`config.mk`:
```
export PLATFORM = ihp-sg13g2
export DESIGN_NAME = ctrl_seq_fsm
export DESIGN_NICKNAME = d
export VERILOG_FILES = /design/src/rtl/ctrl_seq_fsm.sv
export SDC_FILE = /design/constraint.sdc
export NUM_CORES = 1
export LEC_CHECK = 0
export BUFFER_PORTS_ARGS = -buffer_cell sg13g2_buf_2
export CORE_MARGIN = 20
export CORE_UTILIZATION = 37
export CTS_CLUSTER_SIZE = 7
export DETAILED_ROUTE_END_ITERATION = 8
export GPL_ROUTABILITY_DRIVEN = 0
export PLACE_DENSITY_LB_ADDON = 0.15
export SYNTH_ARGS = -nofsm -noshare
export SYNTH_HDL_FRONTEND = slang
export SYNTH_SLANG_ARGS = --single-unit
```
`constraint.sdc`:
```
create_clock -name clk -period 1.3 [get_ports clk]
set_input_delay 0.065 -clock clk [delete_from_list [all_inputs] [get_ports clk]]
set_output_delay 0.065 -clock clk [all_outputs]
set_load 0.005 [all_outputs]
```
`src/rtl/ctrl_seq_fsm.sv`:
```
// Multicycle accumulator-CPU control sequencer: fetch/decode/execute FSM driving
// datapath strobes, with memory wait-state timeout, stack checks and opcode trapping.
module ctrl_seq_fsm #(
  parameter int OPCODE_W   = 3,
  parameter int ALUOP_W    = 3,
  parameter int ALUOP_ADD  = 0,
  parameter int ALUOP_PASS = 3,
  parameter int WAIT_MAX   = 8
) (
  input  logic                clk,
  input  logic                rst,
  input  logic                run,
  input  logic [OPCODE_W-1:0] opcode,
  input  logic                mem_ready,
  input  logic                ac_zero,
  input  logic                stack_full,
  input  logic                stack_empty,
  output logic                pc_read,
  output logic                pc_write,
  output logic                inc_pc,
  output logic                ir_read,
  output logic                ir_write,
  output logic                ma_read,
  output logic                ma_write,
  output logic                md_read,
  output logic                md_write,
  output logic                md_write_mem,
  output logic                ac_read,
  output logic                ac_write,
  output logic                mem_read,
  output logic                mem_write,
  output logic                stack_read,
  output logic                stack_write,
  output logic                alu_enable,
  output logic [ALUOP_W-1:0]  aluop,
  output logic                instr_done,
  output logic                halted,
  output logic                fault,
  output logic [1:0]          fault_code
);

  localparam int WCW = $clog2(WAIT_MAX + 1);

  typedef enum logic [4:0] {
    F_PC, F_MA, F_INC, F_MEM, F_MD, F_IR, DECODE,
    X_IRA, X_MA, X_MEM, X_MD, X_AC, X_ACR, X_WR,
    X_PCS, X_JMP, X_STK, HALTED, FAULT
  } state_t;

  state_t         state_q, state_d;
  logic [WCW-1:0] wait_q, wait_d;
  logic [1:0]     fcode_q, fcode_d;
  logic [1:0]     op_q, op_d;
  logic           live_q;

  logic       legal;
  logic [2:0] opc;
  logic       wait_lim;

  assign legal    = (opcode >> 3) == '0;
  assign opc      = opcode[2:0];
  assign wait_lim = (wait_q == WCW'(WAIT_MAX));

  // live_q keeps every output quiet until the first edge after reset release
  always_ff @(posedge clk or negedge rst) begin
    if (!rst) begin
      state_q <= F_PC;
      wait_q  <= '0;
      fcode_q <= '0;
      op_q    <= '0;
      live_q  <= 1'b0;
    end else begin
      state_q <= state_d;
      wait_q  <= wait_d;
      fcode_q <= fcode_d;
      op_q    <= op_d;
      live_q  <= 1'b1;
    end
  end

  always_comb begin
    state_d = state_q;
    wait_d  = '0;
    fcode_d = fcode_q;
    op_d    = op_q;
    if (live_q) begin
      unique case (state_q)
        F_PC:   if (run) state_d = F_MA;
        F_MA:   state_d = F_INC;
        F_INC:  state_d = F_MEM;
        F_MD:   state_d = F_IR;
        F_IR:   state_d = DECODE;
        X_IRA:  state_d = X_MA;
        X_MA:   state_d = (op_q == 2'd2) ? X_ACR : X_MEM;
        X_MD:   state_d = X_AC;
        X_ACR:  state_d = X_WR;
        X_PCS:  state_d = X_JMP;
        X_AC, X_JMP, X_STK: state_d = F_PC;
        F_MEM, X_MEM, X_WR: begin
          if (mem_ready) begin
            state_d = (state_q == F_MEM) ? F_MD : (state_q == X_MEM) ? X_MD : F_PC;
          end else if (wait_lim) begin
            state_d = FAULT;
            fcode_d = 2'd3;
          end else begin
            wait_d = wait_q + 1'b1;
          end
        end
        DECODE: begin
          op_d = opc[1:0];
          if (!legal) begin
            state_d = FAULT;
            fcode_d = 2'd1;
          end else begin
            unique case (opc)
              3'd0, 3'd1, 3'd2: state_d = X_IRA;
              3'd3: if (stack_full)  begin state_d = FAULT; fcode_d = 2'd2; end
                    else state_d = X_PCS;
              3'd4: if (stack_empty) begin state_d = FAULT; fcode_d = 2'd2; end
                    else state_d = X_STK;
              3'd5: state_d = X_JMP;
              3'd6: state_d = ac_zero ? X_JMP : F_PC;
              default: state_d = HALTED;
            endcase
          end
        end
        default: state_d = state_q;
      endcase
    end
  end

  always_comb begin
    pc_read = 1'b0; pc_write = 1'b0; inc_pc = 1'b0; ir_read = 1'b0; ir_write = 1'b0;
    ma_read = 1'b0; ma_write = 1'b0; md_read = 1'b0; md_write = 1'b0; md_write_mem = 1'b0;
    ac_read = 1'b0; ac_write = 1'b0; mem_read = 1'b0; mem_write = 1'b0;
    stack_read = 1'b0; stack_write = 1'b0; instr_done = 1'b0;
    aluop      = ALUOP_W'(ALUOP_PASS);
    alu_enable = live_q && (state_q != HALTED) && (state_q != FAULT);
    halted     = live_q && (state_q == HALTED);
    fault      = live_q && (state_q == FAULT);
    fault_code = fcode_q;
    if (live_q) begin
      unique case (state_q)
        F_PC:   pc_read = 1'b1;
        F_MA:   ma_write = 1'b1;
        F_INC:  begin inc_pc = 1'b1; ma_read = 1'b1; end
        F_MEM:  mem_read = 1'b1;
        F_MD:   md_write_mem = 1'b1;
        F_IR:   begin md_read = 1'b1; ir_write = 1'b1; end
        DECODE: instr_done = legal && (opc == 3'd6) && !ac_zero;
        X_IRA:  ir_read = 1'b1;
        X_MA:   ma_write = 1'b1;
        X_MEM:  begin ma_read = 1'b1; mem_read = 1'b1; end
        X_MD:   md_write_mem = 1'b1;
        X_AC: begin
          ac_write   = 1'b1;
          instr_done = 1'b1;
          if (op_q == 2'd0) begin
            ac_read = 1'b1;
            aluop   = ALUOP_W'(ALUOP_ADD);
          end
        end
        X_ACR:  begin ac_read = 1'b1; md_write = 1'b1; end
        X_WR:   begin mem_write = 1'b1; instr_done = mem_ready; end
        X_PCS:  begin pc_read = 1'b1; stack_write = 1'b1; end
        X_JMP:  begin ir_read = 1'b1; pc_write = 1'b1; instr_done = 1'b1; end
        X_STK:  begin stack_read = 1'b1; pc_write = 1'b1; instr_done = 1'b1; end
        default: ;
      endcase
    end
  end

endmodule
```
==> summary.md, run 1 <==
| Metric | Value |
|---|---|
| CP Capture Type | `output port` |
| Fin crit share | `94.1%` |
| First-pass GRT wire length | `8210 um` |
| Dpl hpwl | `4440 um` |
| Cell Area, Synth | `0.00226 mm2` |
| Metal4 usage | `0%` |
| Inserted tap cell count | `0` |
| Initial Util | `40.5%` |
| Overall Power | `2.12 mW` |
| Area Overhead vs Synth | `20.1%` |
| Fin crit period | `1.22 ns` |
| DRC | `0` |
| I/O pins | `35` |
| Largest net degree at the start of global routing | `9` |
| Worst path required time | `1.24 ns` |
| Final cell count without fillers | `222` |
| Syn nets | `185` |
| Vias post-DR | `1359` |
| GRT busiest layer | `Metal2` |
| Post-placement cell area | `0.00259 mm2` |
| Most used cell, CP | `nand2b_2` |
| Yosys reg bits | `14` |
| Crit path max-delay family | `simple AND/OR/NAND/NOR gates` |
| RSZ-0062 raised after global routing | `true` |
| Initial antenna violation count | `0` |
| Power per Cell Area | `781 mW/mm2` |
| Crit path buffers/inverters | `1` |
| Avg Cell Area, Syn | `12.9 um2` |
| Nets | `234` |
| Outcome | `finished, final reports clean` |
| Switching Share | `37.2%` |
| Yosys cell types | `34` |
| P_sw | `0.788 mW` |
| Avg WL per Cell | `24.4 um` |
| Int Power | `1.33 mW` |
| CP max stage cell | `dfrbpq_2` |
| Worst-Skew Late Latency | `0.18 ns` |
| Cell area after layout | `0.00271 mm2` |
| Number of fillers in the final layout | `356` |
| First-pass DRT Iterations | `4` |
| Row count | `19` |
| Main synth FF type | `dfrbpq_1` |
| Crit-path max cell delay | `0.22 ns` |
| Max cap viols | `0` |
| Number of global-route vias before repair | `1347` |
| Min Hold Slack | `0.136 ns` |
| Grt Metal3 use | `8.93%` |
| Clock share of power | `8.0%` |
| Most common cell after layout, fill and taps aside | `buf_2` |
| Sequential share of the synthesized area | `30.3%` |
| Path type of the worst setup path | `flip-flop to output port` |
| Startpoint class of the critical path | `flip-flop` |
| CTS Sinks | `14` |
| Buffers on Ports | `33` |
| Max-fanout violation count | `0` |
| # diodes | `0` |
| H-tree Lvls | `1` |
| CTS tree | `done` |
| Cell chain of the critical path | `nand2b_2 -> nand2b_2 -> or2_2 -> o21ai_1 -> a21o_1 -> buf_2` |
| Inst Count DP | `215` |
| Hold Vio Cnt, Final | `0` |
| Worst endpoint data arrival time | `1.16 ns` |
| Slew of the pin with the lowest slew margin | `0.283 ns` |
| GRT Total Usage | `5.15%` |
| Leak | `188 nW` |
| Final WL | `5420 um` |
| HP Class | `primary input to asynchronous set/reset pin` |
| Setup violators final | `0` |
| Max Clock Skew | `0.00346 ns` |
| Die W | `118 um` |
| Pins Over Slew Limit | `0` |
| Layout cell share with drive strength beyond 1 | `25.2%` |
| Remaining antenna violation count | `0` |
| Die Ht | `118 um` |
| Buffer depth of the longest clock path | `2` |
| Via density | `6.12` |
| CTS buffer count | `3` |
| Sequential Power Share | `40.0%` |
| Commonest cells after routing, fill and taps aside | `37 x buf_2, 19 x nor2_1, 18 x buf_1, 14 x o21ai_1, 13 x a21oi_1` |
| Peak supply drop | `5390 uV` |
| Metal2 Resource Use GR | `12.0%` |
| Die Area | `0.0140 mm2` |
| GR Overflow Total | `0` |
| YS warnings | `1` |
| Rel. slew slack | `88.7%` |
| Core ar. | `0.00558 mm2` |
| Post-Synthesis Cells | `175` |
| Initial DRC Count | `56` |
| Combinational Power Share | `52.0%` |
| CP Max Fanout | `7` |
| FMAX | `817 MHz` |
| Root Driver | `buf_4` |
| Clk slew on worst S/H paths | `0.05 ns` |
-- per-stage QoR --
step,setup TNS [ns],setup slack [ns],util (%)
after floorplan,0,0.252,-
after global placement,0,0.0713,46.4
after detailed placement,0,0.0640,46.4
after CTS,0,0.00596,47.5
after global routing,-0.0118,-0.0118,48.6
final,0,0.0762,48.6
-- registers in the layout (all words and copies together), names as in the netlist --
register    count
op_q            2
state_q         5
wait_q          4
live_q          1
fault_code      2
-- logic make-up (layout without fill, tap and decap cells) --
| group | count (synthesis) | after routing | synth area share, % |
|---|---|---|---|
| multiplexers | 5 | 5 | 4.01 |
| XOR/XNOR | 4 | 4 | 2.57 |
| other | 2 | 2 | 0.642 |
| buffers and inverters | 22 | 69 | 7.30 |
| AO/OA/AOI/OAI | 38 | 38 | 17.2 |
| flip-flops | 14 | 14 | 30.3 |
| AND/OR/NAND/NOR | 90 | 90 | 38.0 |
-- final timing paths --
| kind | endpoint | cells after the start | slack, ns | start |
|---|---|---|---|---|
| min in group clk | op_q[0] | 3 | 0.17 | opcode[0] |
| setup / recovery | instr_done | 6 | 0.08 | state_q[3] |
| hold / removal | wait_q[2] | 1 | 0.14 | rst |
| setup reg to reg | state_q[0] | 7 | 0.14 | state_q[0] |
| max in group asynchronous | state_q[4] | 2 | 0.88 | rst |
| hold reg to reg | fault_code[1] | 1 | 0.29 | fault_code[1] |
-- layer usage --
layer / up-vias / wire length (um)
Metal3: 11 / 2520
Metal4: 0 / 32
Metal2: 636 / 2870
Metal1: 712 / -
Metal5: - / 0
-- cells in the mapped netlist, types with 5 or more instances --
cell | number | area share, %
nor3_1 | 11 | 4.4
o21ai_1 | 14 | 5.6
nor4_1 | 7 | 3.4
nor2b_1 | 7 | 2.8
nor2_1 | 20 | 6.4
nand2b_1 | 8 | 3.2
dfrbpq_1 | 14 | 30
nand2_1 | 12 | 3.9
inv_1 | 9 | 2.2
a21oi_1 | 13 | 5.2
mux2_1 | 5 | 4.0
buf_1 | 9 | 2.9
a21o_1 | 5 | 2.8
-- area by class of cell --
class | count | area [um2] | area share, %
repair buffers | 57 | 495 | 18.2
inverters | 9 | 50.8 | 1.87
flip-flops and latches | 14 | 691 | 25.5
multi-input cells | 137 | 1420 | 52.3
tie cells | 2 | 14.5 | 0.535
clock buffers | 3 | 43.5 | 1.60
-- worst register-to-register path, delay by kind of cell (launching register included) --
family | cells | stage delay (ns)
AND/OR/NAND/NOR | 2 | 0.25
buffers and inverters | 3 | 0.30
AO/OA/AOI/OAI | 2 | 0.26
flip-flops | 1 | 0.23
-- repair_timing --
item                       CTS  global route
pin swaps                    1             1
hold buffers                 0             0
setup buffers                1             3
resized for setup            4            12
setup endpoints to repair    2             3
-- power by group through the flow --
| stage | Sequential [mW] | Clock, mW | Combinational (mW) |
|---|---|---|---|
| after floorplan | 0.795 | 0 | 0.768 |
| after global placement | 0.838 | 0 | 1.03 |
| after detailed placement | 0.843 | 0 | 1.03 |
| after CTS | 0.838 | 0.177 | 1.04 |
| after global routing | 0.859 | 0.188 | 1.20 |
| final | 0.847 | 0.170 | 1.10 |
Note: power is estimated with default switching activity, not from simulation.
==> run 2, diff against run 1 <==
--- a/config.mk
+++ b/config.mk
@@ -12,6 +12,7 @@
 export DETAILED_ROUTE_END_ITERATION = 8
 export GPL_ROUTABILITY_DRIVEN = 0
 export PLACE_DENSITY_LB_ADDON = 0.15
+export REMOVE_ABC_BUFFERS = 1
 export SYNTH_ARGS = -nofsm -noshare
 export SYNTH_HDL_FRONTEND = slang
 export SYNTH_SLANG_ARGS = --single-unit
==> run 2 against run 1 <==
- fmax fell by 0.45%
- largest power group unchanged
- sequential power rose by 0.9%
- global-route usage fell by 0.066 points
- combinational power fell by 5%
- largest cell class unchanged
- total power fell by 2.2%
==> summary.md, run 2 (synthesis results as in run 1) <==
| Metric | Value |
|---|---|
| Worst R2R Setup Slack | `0.13 ns (was 0.14 ns)` |
| Crit-path max cell delay | `0.23 ns (was 0.22 ns)` |
| Area Overhead vs Synth | `17.6% (was 20.1%)` |
| Initial Util | `40.5% (unchanged)` |
| Outcome | `finished, final reports clean (unchanged)` |
| Cell chain of the critical path | `buf_2 -> inv_1 -> nand4_1 -> o21ai_1 -> a21o_1 -> buf_2 (was nand2b_2 -> nand2b_2 -> or2_2 -> o21ai_1 -> a21o_1 -> buf_2)` |
| Leak | `192 nW (was 188 nW)` |
| Power per Cell Area | `779 mW/mm2 (was 781 mW/mm2)` |
| Hold_buf cts | `0 (unchanged)` |
| Slew of the pin with the lowest slew margin | `0.277 ns (was 0.283 ns)` |
| Highest Signal Layer | `Metal4 (unchanged)` |
| Max FFs per register | `5 (unchanged)` |
| Die Area | `0.0140 mm2 (unchanged)` |
| WL Metal4 | `161 um (was 32 um)` |
| Post-placement cell area | `0.00257 mm2 (was 0.00259 mm2)` |
| Largest regs | `state_q x5, wait_q x4 (unchanged)` |
| CP Capture Type | `output port (unchanged)` |
| Clk slew on worst S/H paths | `0.05 ns (about the same)` |
| Remaining antenna violation count | `0 (unchanged)` |
| Final WL | `5210 um (was 5420 um)` |
| CP Max Fanout | `7 (unchanged)` |
| Metal2 wire length | `2780 um (was 2870 um)` |
| Die W | `118 um (unchanged)` |
| CTS buffer count | `3 (unchanged)` |
| Vias post-DR | `1363 (was 1359)` |
| Final Core Density | `47.6% (was 48.6%)` |
| Avg WL per Cell | `24.2 um (was 24.4 um)` |
| Buffers on Ports | `33 (unchanged)` |
| CTS tree | `done (unchanged)` |
| HP Class | `primary input to asynchronous set/reset pin (unchanged)` |
| Commonest cells after routing, fill and taps aside | `38 x buf_2, 19 x nor2_1, 14 x o21ai_1, 13 x a21oi_1, 12 x buf_1 (was 37 x buf_2, 19 x nor2_1, 18 x buf_1, 14 x o21ai_1, 13 x a21oi_1)` |
| Largest net degree at the start of global routing | `9 (unchanged)` |
| First-pass DRT Iterations | `4 (unchanged)` |
| GR Overflow Total | `0 (unchanged)` |
| Number of global-route vias before repair | `1370 (was 1347)` |
| Worst-Skew Late Latency | `0.17 ns (was 0.18 ns)` |
| Fin crit period | `1.23 ns (was 1.22 ns)` |
| First-pass GRT wire length | `8230 um (was 8210 um)` |
| Overall Power | `2.07 mW (was 2.12 mW)` |
| CP max stage cell | `dfrbpq_2 (unchanged)` |
| Via density | `6.34 (was 6.12)` |
| Worst path required time | `1.24 ns (about the same)` |
| Setup violators final | `0 (unchanged)` |
| Hold Vio Cnt, Final | `0 (unchanged)` |
| # diodes | `0 (unchanged)` |
| Worst endpoint data arrival time | `1.16 ns (about the same)` |
| Core ar. | `0.00558 mm2 (unchanged)` |
| Pins Over Slew Limit | `0 (unchanged)` |
| Crit path max-delay family | `buffers and inverters (was simple AND/OR/NAND/NOR gates)` |
| DRC | `0 (unchanged)` |
| Crit path buffers/inverters | `3 (was 1)` |
| Initial antenna violation count | `0 (unchanged)` |
| Max Clock Skew | `0.000208 ns (was 0.00346 ns)` |
| Setup TNS | `0 ns (unchanged)` |
| Path type of the worst setup path | `flip-flop to output port (unchanged)` |
| Number of fillers in the final layout | `358 (was 356)` |
| Most common cell after layout, fill and taps aside | `buf_2 (unchanged)` |
| Most used cell, CP | `buf_2 (was nand2b_2)` |
| FMAX | `813 MHz (was 817 MHz)` |
| H-tree Lvls | `1 (unchanged)` |
| Inserted tap cell count | `0 (unchanged)` |
| Startpoint class of the critical path | `flip-flop (unchanged)` |
| Launch point of the worst reg-to-reg path | `state_q[3] (was state_q[0])` |
| Cell area after layout | `0.00266 mm2 (was 0.00271 mm2)` |
| Row count | `19 (unchanged)` |
| Fin crit share | `94.6% (was 94.1%)` |
| Max cap viols | `0 (unchanged)` |
| Root Driver | `buf_4 (unchanged)` |
| Largest reg by FF count | `state_q (unchanged)` |
| RSZ-0062 raised after global routing | `false (was true)` |
| Wire length on Metal3 | `2260 um (was 2520 um)` |
| Peak supply drop | `4550 uV (was 5390 uV)` |
| Initial DRC Count | `75 (was 56)` |
| Layout cell share with drive strength beyond 1 | `26.5% (was 25.2%)` |
| Buffer depth of the longest clock path | `2 (unchanged)` |
| Max-fanout violation count | `0 (unchanged)` |
| I/O pins | `35 (unchanged)` |
| GRT Total Usage | `5.09% (was 5.15%)` |
| Dpl hpwl | `4200 um (was 4440 um)` |
| Rel. slew slack | `88.9% (was 88.7%)` |
| Die Ht | `118 um (unchanged)` |
| CTS Sinks | `14 (unchanged)` |
| Reg-to-reg endpoint | `state_q[3] (was state_q[0])` |
| Reg2reg path depth | `5 (was 7)` |
| Nets | `227 (was 234)` |
## run 2: worst register-to-register path, stage by stage (launching register included)
cell	delay, ns
dfrbpq_2	0.22
nand2b_2	0.16
o21ai_1	0.21
nand3b_1	0.20
nand2_2	0.10
mux2_1	0.17
## run 2: how the worst max path moves through the flow
stage                    start         end  slack, ns  cells after the start
floorplan           state_q[3]  state_q[3]       0.10                      5
detailed placement  state_q[1]  state_q[2]       0.12                      6
global route        state_q[2]  instr_done       0.01                      6
finish              state_q[2]  instr_done       0.07                      6
global placement    state_q[3]  state_q[2]       0.17                      6
CTS                 state_q[1]  instr_done      0.003                      7
## run 2: layer usage
metal / GRT usage, % / vias up
Metal4: 0 / 0
Metal3: 8.21 / 36
Metal1: - / 704
Metal2: 12.7 / 623
Metal5: 0 / -
## run 2: power by group
group / internal, mW / total, mW / switching, mW
clock: 0.0851 / 0.169 / 0.0834
sequential: 0.757 / 0.855 / 0.0989
combinational: 0.462 / 1.05 / 0.586
## run 2: repair_timing
item | 4_1_cts | 5_1_grt
endpoints found under the setup margin | 1 | 3
gates resized for setup | 2 | 11
setup buffers | 0 | 2
pin swaps | 0 | 1
## run 2: cell type report
cell class                      count  area [um2]  share of cell area, %
Multi-Input combinational cell    137        1430                   53.7
Tie cell                            2        14.5                  0.546
Sequential cell                    14         693                   26.1
Inverter                            9        49.0                   1.84
Timing Repair Buffer               50         432                   16.2
Clock buffer                        3        43.5                   1.64
## run 2: through the flow
| stage | setup slack (ns) | hold slack (ns) | instances |
|---|---|---|---|
| 2_1_floorplan | 0.103 | 0.162 | 162 |
| 3_3_place_gp | 0.165 | 0.277 | 211 |
| 3_5_place_dp | 0.121 | 0.275 | 211 |
| 4_1_cts | 0.00269 | 0.130 | 214 |
| 5_1_grt | 0.0120 | 0.127 | 215 |
| 6_report | 0.0707 | 0.127 | 215 |
==> run 3, diff against run 2 <==
--- a/config.mk
+++ b/config.mk
@@ -6,6 +6,7 @@
 export NUM_CORES = 1
 export LEC_CHECK = 0
 export BUFFER_PORTS_ARGS = -buffer_cell sg13g2_buf_2
+export CORE_ASPECT_RATIO = 0.7
 export CORE_MARGIN = 20
 export CORE_UTILIZATION = 37
 export CTS_CLUSTER_SIZE = 7
==> run 3 against run 2 <==
- combinational power is essentially flat
- clock-buffer cell count unchanged
- die area is 0.72% higher
- critical path type unchanged
- critical endpoint unchanged
- largest cell class unchanged
- largest power group unchanged
==> summary.md, run 3 (synthesis results as in run 1) <==
| Metric | Value |
|---|---|
| Vias post-DR | `1338 (was 1363)` |
| DRC | `0 (unchanged)` |
| Largest regs | `state_q x5, wait_q x4 (unchanged)` |
| CP Capture Type | `output port (unchanged)` |
| Crit-path max cell delay | `0.23 ns (about the same)` |
| Initial Util | `40.1% (was 40.5%)` |
| Max FFs per register | `5 (unchanged)` |
| Hold_buf cts | `0 (unchanged)` |
| CP Max Fanout | `8 (was 7)` |
| Remaining antenna violation count | `0 (unchanged)` |
| Max cap viols | `0 (unchanged)` |
| # diodes | `0 (unchanged)` |
| Slew of the pin with the lowest slew margin | `0.267 ns (was 0.277 ns)` |
| Overall Power | `2.08 mW (was 2.07 mW)` |
| Metal2 wire length | `2770 um (was 2780 um)` |
| Largest net degree at the start of global routing | `9 (unchanged)` |
| Worst path required time | `1.24 ns (about the same)` |
| H-tree Lvls | `1 (unchanged)` |
| Pins Over Slew Limit | `0 (unchanged)` |
| Power per Cell Area | `786 mW/mm2 (was 779 mW/mm2)` |
| Post-placement cell area | `0.00258 mm2 (was 0.00257 mm2)` |
| Cell area after layout | `0.00265 mm2 (was 0.00266 mm2)` |
| Dpl hpwl | `4380 um (was 4200 um)` |
| Cell chain of the critical path | `buf_1 -> inv_1 -> nand4_1 -> o21ai_1 -> a21o_1 -> buf_2 (was buf_2 -> inv_1 -> nand4_1 -> o21ai_1 -> a21o_1 -> buf_2)` |
| Peak supply drop | `4470 uV (was 4550 uV)` |
| CTS buffer count | `3 (unchanged)` |
| Nets | `226 (was 227)` |
| First-pass GRT wire length | `8500 um (was 8230 um)` |
| Buffers on Ports | `33 (unchanged)` |
| Inserted tap cell count | `0 (unchanged)` |
| I/O pins | `35 (unchanged)` |
| Leak | `193 nW (was 192 nW)` |
| Outcome | `finished, final reports clean (unchanged)` |
| Max-fanout violation count | `0 (unchanged)` |
| Number of global-route vias before repair | `1389 (was 1370)` |
| Final WL | `5290 um (was 5210 um)` |
| Worst-Skew Late Latency | `0.18 ns (was 0.17 ns)` |
| Fin crit share | `95.2% (was 94.6%)` |
| Startpoint class of the critical path | `flip-flop (unchanged)` |
| CP max stage cell | `dfrbpq_2 (unchanged)` |
| Largest reg by FF count | `state_q (unchanged)` |
| Path type of the worst setup path | `flip-flop to output port (unchanged)` |
| FMAX | `808 MHz (was 813 MHz)` |
| Buffer depth of the longest clock path | `2 (unchanged)` |
| WL Metal4 | `137 um (was 161 um)` |
| Core ar. | `0.00563 mm2 (was 0.00558 mm2)` |
| Max Clock Skew | `0.00658 ns (was 0.000208 ns)` |
| Root Driver | `buf_4 (unchanged)` |
| Hold Vio Cnt, Final | `0 (unchanged)` |
| CTS tree | `done (unchanged)` |
| GR Overflow Total | `0 (unchanged)` |
| Initial DRC Count | `102 (was 75)` |
| Die Area | `0.0141 mm2 (was 0.0140 mm2)` |
| Final cell count without fillers | `214 (was 215)` |
| Wire length on Metal3 | `2380 um (was 2260 um)` |
| Clk slew on worst S/H paths | `0.05 ns (about the same)` |
| Row count | `16 (was 19)` |
| Avg WL per Cell | `24.7 um (was 24.2 um)` |
| CTS Sinks | `14 (unchanged)` |
| Rel. slew slack | `89.4% (was 88.9%)` |
| Fin crit period | `1.24 ns (was 1.23 ns)` |
| Initial antenna violation count | `0 (unchanged)` |
| Via density | `6.25 (was 6.34)` |
| GRT Total Usage | `5.31% (was 5.09%)` |
| Inst Count DP | `211 (unchanged)` |
| Worst endpoint data arrival time | `1.17 ns (was 1.16 ns)` |
| Die Ht | `105 um (was 118 um)` |
| First-pass DRT Iterations | `4 (unchanged)` |
| Area Overhead vs Synth | `17.0% (was 17.6%)` |
| Crit path buffers/inverters | `3 (unchanged)` |
| Die W | `133 um (was 118 um)` |
| Crit path max-delay family | `buffers and inverters (unchanged)` |
| Layout cell share with drive strength beyond 1 | `23.4% (was 26.5%)` |
| Commonest cells after routing, fill and taps aside | `35 x buf_2, 20 x nor2_1, 14 x o21ai_1, 13 x a21oi_1, 13 x buf_1 (was 38 x buf_2, 19 x nor2_1, 14 x o21ai_1, 13 x a21oi_1, 12 x buf_1)` |
| Setup violators final | `0 (unchanged)` |
| HP Class | `primary input to asynchronous set/reset pin (unchanged)` |
| RSZ-0062 raised after global routing | `true (was false)` |
| Most common cell after layout, fill and taps aside | `buf_2 (unchanged)` |
run 3: final timing paths:
check                                 to           from  slack (ns)  cells past startpoint
min in group clk                 op_q[0]      opcode[0]        0.14                      3
min                           state_q[4]            rst        0.12                      1
max                           instr_done     state_q[2]        0.06                      6
max in group asynchronous      wait_q[3]            rst        0.88                      2
min reg2reg                fault_code[0]  fault_code[0]        0.29                      2
max reg2reg                   state_q[2]     state_q[1]        0.11                      6
run 3: stage by stage:
stage | util, % | hold WS [ns] | setup TNS [ns] | setup slack [ns]
floorplan | - | 0.162 | 0 | 0.103
global placement | 45.8 | 0.277 | 0 | 0.162
detailed placement | 45.8 | 0.277 | 0 | 0.126
CTS | 46.7 | 0.111 | 0 | 0.0302
global route | 47.0 | 0.109 | -0.0335 | -0.0185
finish | 47.0 | 0.116 | 0 | 0.0619
run 3: per-layer routing:
metal | vias to the layer above | GRT usage, % | share of wire (%)
Metal1 | 703 | - | -
Metal2 | 602 | 13.1 | 52
Metal3 | 33 | 8.70 | 45
Metal4 | 0 | 0 | 2.6
Metal5 | - | 0 | 0
run 3: power by group:
part           total, mW  internal, mW  switching (mW)
combinational       1.07         0.470           0.598
sequential         0.840         0.751          0.0889
clock              0.171        0.0852          0.0852
run 3: timing repair:
item / in CTS / in global routing
resized for setup: 0 / 7
endpoints found under the hold margin: 0 / 0
endpoints found under the setup margin: 1 / 2
pin swaps: 1 / 0
setup buffers: 1 / 0
run 3: area by class of cell:
type / instances / area (um2)
multi-input combinational: 137 / 1410
clock buffer: 3 / 43.5
timing repair buffer: 49 / 435
tie: 2 / 14.5
sequential: 14 / 691
fill: 369 / 2990
inverter: 9 / 49.0
